`src/rtl/serial_word_packer.sv`:
```
// Serial-to-parallel packer: 32 data bits (MSB first) plus one function bit, presented under valid/ready.
// Optional odd-parity trailer bit is enabled by defining PACKER_PARITY_EN.
module serial_word_packer (
    input  logic        clk,
    input  logic        reset,
    input  logic        bit_in,
    input  logic        bit_valid,
    output logic        bit_ready,
    output logic [31:0] date,
    output logic        fun,
    output logic        out_valid,
    input  logic        out_ready,
    output logic [5:0]  count,
    output logic        frame_err
);

    typedef enum logic [2:0] {
        IDLE = 3'd0,
        DATA = 3'd1,
        FUNC = 3'd2,
        PAR  = 3'd3,
        HOLD = 3'd4
    } state_t;

    state_t      state_r;
    logic [31:0] date_r;
    logic        fun_r;
    logic [5:0]  count_r;
    logic        out_valid_r;
    logic        bit_ready_r;
    logic        frame_err_r;

`ifdef PACKER_PARITY_EN
    // Odd parity holds when the total number of ones across word, function bit and parity bit is odd.
    function automatic logic odd_parity_ok(input logic [31:0] d, input logic f, input logic p);
        return ^{d, f, p};
    endfunction
`endif

    // Frame assembly FSM with registered handshake outputs.
    always_ff @(posedge clk) begin
        if (reset) begin
            state_r     <= IDLE;
            date_r      <= 32'd0;
            fun_r       <= 1'b0;
            count_r     <= 6'd0;
            out_valid_r <= 1'b0;
            bit_ready_r <= 1'b1;
            frame_err_r <= 1'b0;
        end else begin
            frame_err_r <= 1'b0;
            case (state_r)
                IDLE: begin
                    if (bit_valid) begin
                        date_r  <= {date_r[30:0], bit_in};
                        count_r <= 6'd1;
                        state_r <= DATA;
                    end
                end
                DATA: begin
                    if (bit_valid) begin
                        date_r  <= {date_r[30:0], bit_in};
                        count_r <= count_r + 6'd1;
                        if (count_r == 6'd31) begin
                            state_r <= FUNC;
                        end
                    end
                end
                FUNC: begin
                    if (bit_valid) begin
                        fun_r   <= bit_in;
                        count_r <= 6'd33;
`ifdef PACKER_PARITY_EN
                        state_r <= PAR;
`else
                        state_r     <= HOLD;
                        out_valid_r <= 1'b1;
                        bit_ready_r <= 1'b0;
`endif
                    end
                end
`ifdef PACKER_PARITY_EN
                PAR: begin
                    if (bit_valid) begin
                        if (odd_parity_ok(date_r, fun_r, bit_in)) begin
                            count_r     <= 6'd34;
                            state_r     <= HOLD;
                            out_valid_r <= 1'b1;
                            bit_ready_r <= 1'b0;
                        end else begin
                            // A bad frame is dropped silently apart from the error pulse.
                            count_r     <= 6'd0;
                            state_r     <= IDLE;
                            frame_err_r <= 1'b1;
                        end
                    end
                end
`endif
                HOLD: begin
                    if (out_ready) begin
                        count_r     <= 6'd0;
                        state_r     <= IDLE;
                        out_valid_r <= 1'b0;
                        bit_ready_r <= 1'b1;
                    end
                end
                default: begin
                    state_r     <= IDLE;
                    count_r     <= 6'd0;
                    out_valid_r <= 1'b0;
                    bit_ready_r <= 1'b1;
                end
            endcase
        end
    end

    assign bit_ready = bit_ready_r;
    assign date      = date_r;
    assign fun       = fun_r;
    assign out_valid = out_valid_r;
    assign count     = count_r;
`ifdef PACKER_PARITY_EN
    assign frame_err = frame_err_r;
`else
    assign frame_err = 1'b0;
`endif

endmodule
```
`config.mk`:
```
export PLATFORM = asap7
export DESIGN_NAME = serial_word_packer
export DESIGN_NICKNAME = d
export VERILOG_FILES = /design/src/rtl/serial_word_packer.sv
export SDC_FILE = /design/constraint.sdc
export NUM_CORES = 1
export LEC_CHECK = 0
export BUFFER_PORTS_ARGS = -buffer_cell BUFx3_ASAP7_75t_R
export CAP_MARGIN = 10
export CORE_MARGIN = 1
export CORE_UTILIZATION = 45
export CORNER = TC
export DETAILED_ROUTE_END_ITERATION = 10
export MAX_ROUTING_LAYER = M5
export PLACE_DENSITY = 0.71
export SLEW_MARGIN = 25
export SYNTH_ARGS = -nofsm -noshare
export SYNTH_HDL_FRONTEND = slang
export SYNTH_SLANG_ARGS = --single-unit
```
`constraint.sdc`:
```
# times in ps, capacitances in fF
create_clock -name clk -period 300 [get_ports clk]
set_input_delay 60 -clock clk [delete_from_list [all_inputs] [get_ports clk]]
set_output_delay 60 -clock clk [all_outputs]
set_load 1 [all_outputs]
```
== Yosys cells after proc, flatten, opt, wreduce, memory -nomap -nowiden ==
Index checks and enable logic that the tools add are counted.

* Multiplexer cells: 17
* Add/sub/neg operators: 1
* Reductions and logical operators: 7
* Bitwise operators: 1
* Equal/unequal tests: 9

{| class="wikitable"
|+ Operator list
! cell !! number
|-
| $mux W6 || 4
|-
| $pmux W6 S4 || 1
|-
| $mux W3 || 5
|-
| $pmux W3 S4 || 1
|-
| $ne A2 B2 Y1 const B || 5
|-
| $add A6 B1 Y6 const B || 1
|-
| $eq A6 B5 Y1 const B || 1
|-
| $pmux W1 S3 || 2
|-
| $reduce_and A5 Y1 || 1
|-
| $mux W1 || 4
|-
| $reduce_and A2 Y1 || 2
|-
| $reduce_and A4 Y1 || 1
|-
| $eq A3 B1 Y1 const B || 1
|-
| $eq A3 B2 Y1 const B || 1
|-
| $eq A3 B3 Y1 const B || 1
|-
| $logic_not A3 Y1 || 1
|-
| $reduce_and A3 Y1 || 1
|-
| $reduce_or A2 Y1 || 1
|-
| $not A1 Y1 || 1
|}

* Input bits: 5
* Output and inout bits: 42
* Logic and storage cells: 41
* Bits in registers: 44

== Depth between registers and ports, before layout ==
Gate-level depths: netlist of run 1.

* Word-level depth: 4
* Gate-level depth with buffers: 6
* Gate-level depth less buffers: 5

== Worst setup path before layout of run 1 ==
OpenSTA, ideal clock, no wires.

* Path type: flip-flop to flip-flop
* Start: register state_r[1]
* End: register count_r[2], in the netlist count[2]
* Clock period less this slack: 233.2 ps
* Data required time: 279.8 ps
* Arrival time: 213.0 ps
* Cell stages (with the launch flop): 7
* Path slack: 66.8 ps
* Cells stage by stage: DFFHQNx1 BUFx6f NOR2x1 OR3x1 AND2x4 AOI21x1 AND3x2

* Word-level cells in the longest chain between the ends: 3
* Elaborated cells between the ends (all ways): 10
* Those cells by class: eq/ne: 7; mux: 1; reduce/logical: 2

{| class="wikitable"
|+ RTL lines
! item !! line !! text
|-
| start, declared || 25 || <nowiki>state_t state_r;</nowiki>
|-
| start signal, assigned || 43 || <nowiki>state_r <= IDLE;</nowiki>
|-
| start signal, assigned || 57 || <nowiki>state_r <= DATA;</nowiki>
|-
| start signal, assigned || 65 || <nowiki>state_r <= FUNC;</nowiki>
|-
| $eq A3 B3 Y1, or another cell as far along || 52 || <nowiki>case (state_r)</nowiki>
|-
| $ne A2 B2 Y1 (no source line) || n/a ||
|-
| $reduce_and A4 Y1 (no source line) || n/a ||
|-
| end signal, assigned || 63 || <nowiki>count_r <= count_r + 6'd1;</nowiki>
|-
| end, declared || 28 || <nowiki>logic [5:0] count_r;</nowiki>
|}

Parallel ways exist; a longest one is shown, timed or not.
A chain may end at the register's enable or synchronous reset.

== Final worst setup path of run 1 ==
* Start: register state_r[1]
* End: register date_r[31], in the netlist date[31]

* Word-level cells in the longest chain between the ends: 3
* Elaborated cells between the ends (all ways): 4
* Those cells by class: eq/ne: 1; reduce/logical: 3

{| class="wikitable"
|+ RTL lines
! item !! line !! text
|-
| $eq A3 B1 Y1 or $logic_not A3 Y1 (tied branches) || 52 ||
|-
| $reduce_or A2 Y1 (no source line) (*) || n/a ||
|-
| $reduce_and A2 Y1 (no source line) (*) || n/a ||
|-
| end signal, assigned || 55 || <nowiki>date_r <= {date_r[30:0], bit_in};</nowiki>
|-
| end signal, assigned || 62 || <nowiki>date_r <= {date_r[30:0], bit_in};</nowiki>
|-
| end, declared || 26 || <nowiki>logic [31:0] date_r;</nowiki>
|}

Every way passes the cells marked *; elsewhere a longest branch is shown, timed or not.

==> impl_metrics.csv, run 1 <==
group,metric,value,unit
timing,timing.final.crit_period,266,ps
outcome,outcome,"finished clean",
setup_path,cp_top_family,"flip-flops",
clock_tree,clkSinkCount,44,
timing,worstMarginPinSlew,95.4,ps
routing,routed-wl-m3,198,µm
synth,syn-cell-area,27.9,µm²
setup_path,crit_path_end_kind,"register",
timing,min_period_over_period,0.886,
synth,synthTopCellsByArea,"DFFHQNx1 46%, OA211x2 15%, NAND2x1 11%",
final_layout,instances_no_fill,316,
floorplanning,start_util,0.471,
synth,synth_cells,219,
setup_path,max_stage_delay,85,ps
placement,dp.cells,309,
routing,vias,1882,
synth,synth_nets,224,
clock_tree,cts_setup_buffers,0,
routing,m4_wirelength,36,µm
power,p_leak,30.6,nW
floorplanning,core_area,59.2,µm²
timing,rsz0062_at_grt,"false",
synth,avgSynthCellArea,0.127,µm²
synth,yosysSeqAreaShare,0.460,
final_layout,fin_util,0.562,
timing,timing.fmax,3760,MHz
clock_tree,htreeDepth,2,
setup_path,cp.buffers_inverters,2,
timing,slew_violations,0,
placement,io_buffers,45,
setup_path,cp.arrival,308,ps
clock_tree,cts_tree,"built",
setup_path,path_cells,"BUFx3 > AND3x1 > BUFx10 > OR2x2 > OA211x2",
routing,drtIter0Drc,72,
routing,firstDrtPassIters,4,
final_layout,areaGrowthSynthToFinish,19.2,%
clock_tree,cts_buffers,5,
setup_path,cp_slowest_cell,"DFFHQNx1",
global_routing,grt_pass1_wl,758,µm
floorplanning,rows,28,
timing,finClkSkew,4.59,ps
routing,drt-m2-wl,210,µm
clock_tree,path_clk_slew,36,ps
setup_path,crit_start,"state_r[1]$_SDFFE_PP0P_",
routing,routed_wl,461,µm
routing,viasPerCell,5.96,
synth,ys_seq_elements,44,
power,powerDensity,9780,mW/mm²
global_routing,grt_pass1_vias,1750,
setup_path,crit_type,"register to register",
routing,ant_nets,0,
floorplanning,die_h,9.87,µm
timing,timing.slew.headroom,0.702,
clock_tree,cts_buffer_depth,2,
setup_path,r2r-start,"state_r[1]$_SDFFE_PP0P_",
power,ir_drop,0.00215,V
clock_tree,cts_resized,0,
routing,drc,0,
timing,hold_violations,0,
floorplanning,dieArea,97.5,µm²
timing,fin_tns_setup,0,ps
clock_tree,ctsHoldBuffers,0,
hold_path,hold_class,"primary input to register",
clock_tree,insertion_delay,54,ps
global_routing,grt_util_all_layers,0.0767,
global_routing,grt_max_degree,63,
hold_path,hp-start,"reset",
synth,ys_types,26,
placement,dp.final_hpwl,333,µm
final_layout,drive_above_1_share,0.404,
synth,yosys.area.top_type,"DFFHQNx1",
setup_path,cp.required,343,ps
floorplanning,die_w,9.87,µm
setup_path,cp_max_fo,62,
floorplanning,num_io_pins,47,
flow_run,maxCapViolCount,0,
synth,synth_top_area_frac,0.460,
routing,wl_per_cell,1.46,µm
placement,place.gp.congestion,0.536,
global_routing,gr-total-overflow,0,
final_layout,final_cell_mix,"46 x INVx1, 46 x BUFx3, 44 x DFFHQNx1",
final_layout,num_antenna_cells,0,
setup_path,critPathLaunchType,"register",
final_layout,final_nets,265,
synth,yosys_warnings,1,
clock_tree,clk_root_buffer_cell,"BUFx2",
timing,setup_viol,0,
## layer usage
| layer | track usage | share of wire | up-vias |
|---|---|---|---|
| M1 | - | - | 780 |
| M3 | 0.109 | 0.43 | 94 |
| M5 | 0.0168 | 0.033 | 0 |
| M7 | - | 0 | - |
| M2 | 0.138 | 0.46 | 980 |
| M6 | - | 0 | 0 |
| M4 | 0.0256 | 0.078 | 28 |
## final timing paths
check	to	slack, ps	cells after the start
hold / removal	state_r[2]$_SDFFE_PP0P_	15	2
hold reg to reg	out_valid$_SDFFE_PP0P_	52	1
setup reg to reg	date[31]$_SDFFE_PP0P_	34	5
setup / recovery	date[31]$_SDFFE_PP0P_	34	5
## cells in the mapped netlist (all sizes together)
master / n
AND2: 5
AND3: 5
AND4: 2
AO21: 8
AOI21: 3
AOI211: 1
BUF: 14
DFFHQN: 44
INV: 47
NAND2: 35
NOR2: 2
OA21: 2
OA211: 36
OAI21: 2
OR2: 4
OR3: 2
OR4: 2
OR5: 2
TIELO: 1
XNOR2: 2
## registers in the layout (all words and copies together), names as in the netlist
name / cells
state_r: 3
date: 32
out_valid: 1
fun: 1
count: 6
bit_ready: 1
## layout make-up
cell class / instances / area (µm²)
fill: 320 / 25.9
sequential: 44 / 12.8
multi-input combinational: 113 / 11.6
timing repair buffer: 48 / 4.37
inverter: 47 / 2.10
tap: 56 / 1.63
clock buffer: 7 / 0.642
tie: 1 / 0.0437
## logic make-up (layout without fill, tap and decap cells)
family	count (synthesis)	after routing	share of synthesized area
buffers and inverters	61	102	0.121
and+or+nand+nor	59	59	0.194
AOI/OAI and AO/OA	52	52	0.210
DFF	44	44	0.460
xor gates and xnor gates	2	2	0.0125
other	1	1	0.00157
## stage by stage
| step | total power (W) | setup WS (ps) | instance area [µm²] | hold WS (ps) |
|---|---|---|---|---|
| global placement | 0.000246 | 41.4 | 32.6 | 53.3 |
| detailed placement | 0.000247 | 38.1 | 32.6 | 53.8 |
| finish | 0.000325 | 34.3 | 33.3 | 14.8 |
| CTS | 0.000328 | 36.1 | 33.3 | 12.2 |
| floorplan | 0.000231 | 66.8 | 27.9 | 51.6 |
| global route | 0.000335 | 23.3 | 33.3 | 10.1 |
## where the power goes
group | switching [W] | internal [W]
logic | 0.0000229 | 0.0000272
registers | 0.00000709 | 0.000182
clock network | 0.0000520 | 0.0000343
total | 0.0000820 | 0.000243
No activity file was read; power rests on OpenSTA's default activity.
==> inputs of run 2 (changes only) <==
==> constraint.sdc (replaced) <==
# times in ps, capacitances in fF
create_clock -name clk -period 300 [get_ports clk]
set_input_delay 30 -clock clk [delete_from_list [all_inputs] [get_ports clk]]
set_output_delay 30 -clock clk [all_outputs]
set_load 1 [all_outputs]
==> run 2 against run 1 <==
- sequential share of layout area down 0.62 points
- critical path depth down 1
- via count up 2.0%
- non-clock buffer count up 7
- cell area up 1.6%
- power up 0.37%
- cell count up 2.2%
- global-route usage down 0.11 points
- sequential power about the same
- die area unchanged
- critical path type unchanged
- highest routed layer unchanged
==> impl_metrics.csv, run 2 (synthesized netlist as in run 1, its figures left out) <==
group,metric,value,unit
outcome,outcome,"finished clean",
timing,finClkSkew,4.06,ps
final_layout,final_cell_mix,"47 x BUFx3, 46 x INVx1, 44 x DFFHQNx1",
routing,viasPerCell,5.94,
routing,m4_wirelength,43,µm
routing,ant_nets,0,
final_layout,largest_register_ff_count,32,
power,p_comb_frac,0.158,
routing,vias,1920,
setup_path,cp.required,353,ps
timing,worstMarginPinSlew,103,ps
floorplanning,rows,28,
power,p_int,0.000244,W
routing,drt-m2-wl,196,µm
placement,dp.final_hpwl,324,µm
final_layout,layout_commonest_cell,"BUFx3",
global_routing,grt_pass1_vias,1735,
global_routing,gr-total-overflow,0,
timing,timing.final.crit_period,265,ps
setup_path,r2r-start,"state_r[2]$_SDFFE_PP0P_",
timing,min_period_over_period,0.885,
setup_path,rrSetupSlack,35,ps
timing,fin_tns_setup,0,ps
final_layout,drive_above_1_share,0.419,
setup_path,crit_path_end_kind,"register",
timing,slew_violations,0,
setup_path,r2r-end,"date[4]$_SDFFE_PP0P_",
routing,routed_wl,452,µm
setup_path,crit_type,"register to register",
timing,rsz0062_at_grt,"false",
setup_path,rr_worst_depth,4,
setup_path,critPathLaunchType,"register",
final_layout,num_antenna_cells,0,
timing,timing.slew.headroom,0.679,
global_routing,grt_util_all_layers,0.0756,
timing,hold_violations,0,
final_layout,fin_area,33.8,µm²
final_layout,areaGrowthSynthToFinish,21.2,%
floorplanning,die_w,9.87,µm
power,p_switching,0.0000820,W
routing,drc,0,
power,power_frac_seq,0.578,
flow_run,maxCapViolCount,0,
clock_tree,path_clk_slew,36,ps
timing,setup_viol,0,
setup_path,cp.arrival,319,ps
placement,io_buffers,45,
routing,wl_per_cell,1.40,µm
final_layout,final_nets,272,
routing,firstDrtPassIters,3,
global_routing,grt_max_degree,36,
power,p_sw_frac,0.251,
global_routing,grt_pass1_wl,746,µm
clock_tree,cts_buffer_depth,2,
floorplanning,num_io_pins,47,
floorplanning,core_area,59.2,µm²
timing,timing.fmax,3770,MHz
setup_path,cp_max_fo,24,
power,ir_drop,0.00225,V
hold_path,worstHoldEndpoint,"out_valid$_SDFFE_PP0P_",
power,powerDensity,9660,mW/mm²
power,clock_power_share,0.264,
routing,drtIter0Drc,29,
routing,routed-wl-m3,201,µm
hold_path,hold_class,"primary input to register",
placement,place.gp.congestion,0.522,
clock_tree,insertion_delay,53,ps
clock_tree,clk_root_buffer_cell,"BUFx2",
clock_tree,cts_buffers,5,
power,p_leak,31.2,nW
clock_tree,clkSinkCount,44,
placement,place_area,32.8,µm²
floorplanning,die_h,9.87,µm
clock_tree,htreeDepth,2,
routing,top_layer,"M5",
floorplanning,start_util,0.471,
hold_path,hp-start,"bit_valid",
floorplanning,dieArea,97.5,µm²
hold_path,min_path_cells,4,
clock_tree,cts_tree,"built",
==> run 2: stage by stage <==
stage               worst slack (ps)  total power [W]  hold slack [ps]  instances  utilization
finish                          34.6         0.000326             16.1        323        0.571
global route                    25.3         0.000337             13.6        323        0.571
CTS                             35.2         0.000329            0.154        322        0.570
detailed placement              37.9         0.000247             49.1        311        0.554
global placement                40.6         0.000247             49.0        311        0.554
floorplan                       66.8         0.000231             24.7        219            -
==> run 2: per-layer routing <==
layer | GRT usage | vias up
M1 | - | 795
M2 | 0.136 | 998
M3 | 0.106 | 101
M4 | 0.0285 | 26
M5 | 0.0146 | 0
M6 | - | 0
M7 | - | -
==> run 2: how the worst max path moves through the flow <==
stage                       startpoint                     to  cells after the start
4_1_cts        state_r[2]$_SDFFE_PP0P_   date[4]$_SDFFE_PP0P_                      4
3_5_place_dp   state_r[1]$_SDFFE_PP0P_  count[2]$_SDFFE_PP0P_                      5
6_report       state_r[2]$_SDFFE_PP0P_   date[4]$_SDFFE_PP0P_                      4
5_1_grt        state_r[2]$_SDFFE_PP0P_   date[8]$_SDFFE_PP0P_                      4
2_1_floorplan  state_r[1]$_SDFFE_PP0P_  count[2]$_SDFFE_PP0P_                      6
3_3_place_gp   state_r[2]$_SDFFE_PP0P_   date[6]$_SDFFE_PP0P_                      4
==> run 2: layout make-up <==
class / instances / area [µm²]
clock buffer: 7 / 0.642
fill: 328 / 25.4
inverter: 47 / 2.10
multi-input combinational: 113 / 11.6
sequential: 44 / 12.8
tap: 56 / 1.63
tie: 1 / 0.0437
timing repair buffer: 55 / 4.91
==> run 2: what timing repair did <==
item,in CTS,in global routing
hold buffers,4,1
setup buffers,0,0
endpoints found under the setup margin,0,0
hold endpoints to repair,4,1
gates resized for setup,0,0
==> run 2: power groups by stage <==
| stage | registers [W] | clock network [W] | logic (W) |
|---|---|---|---|
| finish | 0.000189 | 0.0000861 | 0.0000516 |
| global route | 0.000189 | 0.0000932 | 0.0000547 |
| CTS | 0.000189 | 0.0000881 | 0.0000520 |
| detailed placement | 0.000196 | 0 | 0.0000509 |
| global placement | 0.000196 | 0 | 0.0000508 |
| floorplan | 0.000195 | 0 | 0.0000360 |
==> run 2: worst max-delay path: stages (launching register included) <==
cell	delay, ps
DFFHQNx1	89
AND3x1	78
BUFx6f	46
NAND2x1	12
OA211x2	36
==> inputs of run 3 (changes only) <==
Settings changed: CORE_UTILIZATION 45 to 50, PLACE_DENSITY 0.71 to 0.75.
==> run 3 against run 2 <==
- non-clock buffer count down 2
- clock skew up 2.1 ps
- cell count down 0.93%
- die area down 8.0%
- clock-buffer cell count down 1
- critical path depth up 1
- worst hold slack worse by 2.7 ps
- global-route usage up 0.61 points
- sequential cell count unchanged
- sequential share of layout area up 0.30 points
- wire length down 3.5%
- cell area down 0.78%
- largest cell class unchanged
==> impl_metrics.csv, run 3 (synthesized netlist as in run 1, its figures left out) <==
group,metric,value,unit
clock_tree,cts_buffer_depth,2,
clock_tree,cts_setup_buffers,0,
floorplanning,rows,27,
final_layout,seqCellArea,12.8,µm²
global_routing,grt_pass1_vias,1749,
setup_path,crit_path_end_kind,"register",
floorplanning,die_w,9.47,µm
timing,finClkSkew,6.16,ps
clock_tree,htreeDepth,2,
routing,drtIter0Drc,43,
placement,dp.final_hpwl,325,µm
timing,slew_violations,0,
final_layout,multi_input_area,11.6,µm²
timing,min_period_over_period,0.891,
final_layout,drive_above_1_share,0.417,
timing,hold_violations,0,
timing,setup_viol,0,
final_layout,final_cell_mix,"47 x BUFx3, 46 x INVx1, 44 x DFFHQNx1",
flow_run,maxCapViolCount,0,
timing,timing.final.crit_period,267,ps
floorplanning,die_h,9.47,µm
timing,fin_ws,32.8,ps
timing,worstMarginPinSlew,95.5,ps
floorplanning,start_util,0.517,
clock_tree,clk_root_buffer_cell,"BUFx2",
floorplanning,core_area,53.9,µm²
clock_tree,insertion_delay,55,ps
placement,io_buffers,45,
floorplanning,num_io_pins,47,
routing,viasPerCell,5.76,
setup_path,critPathLaunchType,"register",
clock_tree,clkSinkCount,44,
timing,rsz0062_at_grt,"false",
global_routing,grt_util_all_layers,0.0817,
clock_tree,cts_resized,0,
routing,vias,1842,
final_layout,areaGrowthSynthToFinish,20.2,%
clock_tree,cts_tree,"built",
timing,timing.fmax,3740,MHz
setup_path,cp.arrival,311,ps
global_routing,grt_max_degree,34,
setup_path,crit_type,"register to register",
routing,firstDrtPassIters,3,
final_layout,instances_no_fill,320,
clock_tree,cts_buffers,5,
power,p_leak,30.9,nW
setup_path,cp.required,344,ps
global_routing,grt_pass1_wl,727,µm
global_routing,gr-total-overflow,0,
final_layout,largest_register_ff_count,32,
placement,place.gp.congestion,0.542,
outcome,outcome,"finished clean",
power,powerDensity,9640,mW/mm²
clock_tree,path_clk_slew,42,ps
timing,timing.slew.headroom,0.702,
routing,routed_wl,436,µm
final_layout,layout_commonest_cell,"BUFx3",
routing,ant_nets,0,
power,ir_drop,0.00213,V
placement,dp.cells,308,
routing,drc,0,
placement,pre_cts_slack,37.3,ps
timing,fin_tns_setup,0,ps
floorplanning,dieArea,89.6,µm²
setup_path,cp_max_fo,10,
routing,wl_per_cell,1.36,µm
final_layout,final_nets,270,
final_layout,fillers,327,
hold_path,hold_class,"primary input to register",
final_layout,num_antenna_cells,0,
[run 3: worst paths after layout]
path	from	endpoint	slack, ps	cells after the start
setup / recovery	state_r[0]$_SDFFE_PP0P_	count[2]$_SDFFE_PP0P_	33	5
hold / removal	reset	out_valid$_SDFFE_PP0P_	13	4
setup reg to reg	state_r[0]$_SDFFE_PP0P_	count[2]$_SDFFE_PP0P_	33	5
hold reg to reg	out_valid$_SDFFE_PP0P_	out_valid$_SDFFE_PP0P_	53	1
[run 3: metal layers]
layer | global-route usage | wire, µm | up-vias
M7 | - | 0 | -
M6 | - | 0 | 0
M5 | 0.0246 | 20 | 0
M4 | 0.0268 | 30 | 28
M3 | 0.116 | 192 | 76
M2 | 0.141 | 191 | 946
M1 | - | - | 792
[run 3: worst max-delay path, stage by stage (launching register included)]
cell and delay [ps]:
DFFHQNx1 99, INVx4 17, OR4x2 56, AND2x4 26
AOI21x1 23, AND3x2 34
[run 3: layout make-up]
type,count,share of cell area
Clock buffer,6,0.0143
Clock inverter,2,0.00522
Tap cell,54,0.0470
Tie cell,1,0.00130
Sequential cell,44,0.383
Timing Repair Buffer,53,0.140
Inverter,47,0.0626
Multi-Input combinational cell,113,0.347
[run 3: power breakdown]
group          internal, W  switching, W
logic            0.0000276     0.0000228
clock network    0.0000267     0.0000576
registers         0.000182    0.00000707
total             0.000236     0.0000875
[run 3: through the flow]
| step | area (µm²) | total power [W] | hold slack [ps] | util |
|---|---|---|---|---|
| 3_3_place_gp | 32.6 | 0.000246 | 48.5 | 0.604 |
| 4_1_cts | 33.5 | 0.000327 | 12.2 | 0.622 |
| 5_1_grt | 33.5 | 0.000333 | 11.8 | 0.622 |
| 3_5_place_dp | 32.6 | 0.000246 | 48.1 | 0.604 |
| 2_1_floorplan | 27.9 | 0.000231 | 24.7 | - |
| 6_report | 33.5 | 0.000323 | 13.5 | 0.622 |
[run 3: what timing repair did]
item | 4_1_cts | 5_1_grt
endpoints found under the hold margin | 5 | 0
endpoints found under the setup margin | 0 | 0
hold buffers | 4 | 0
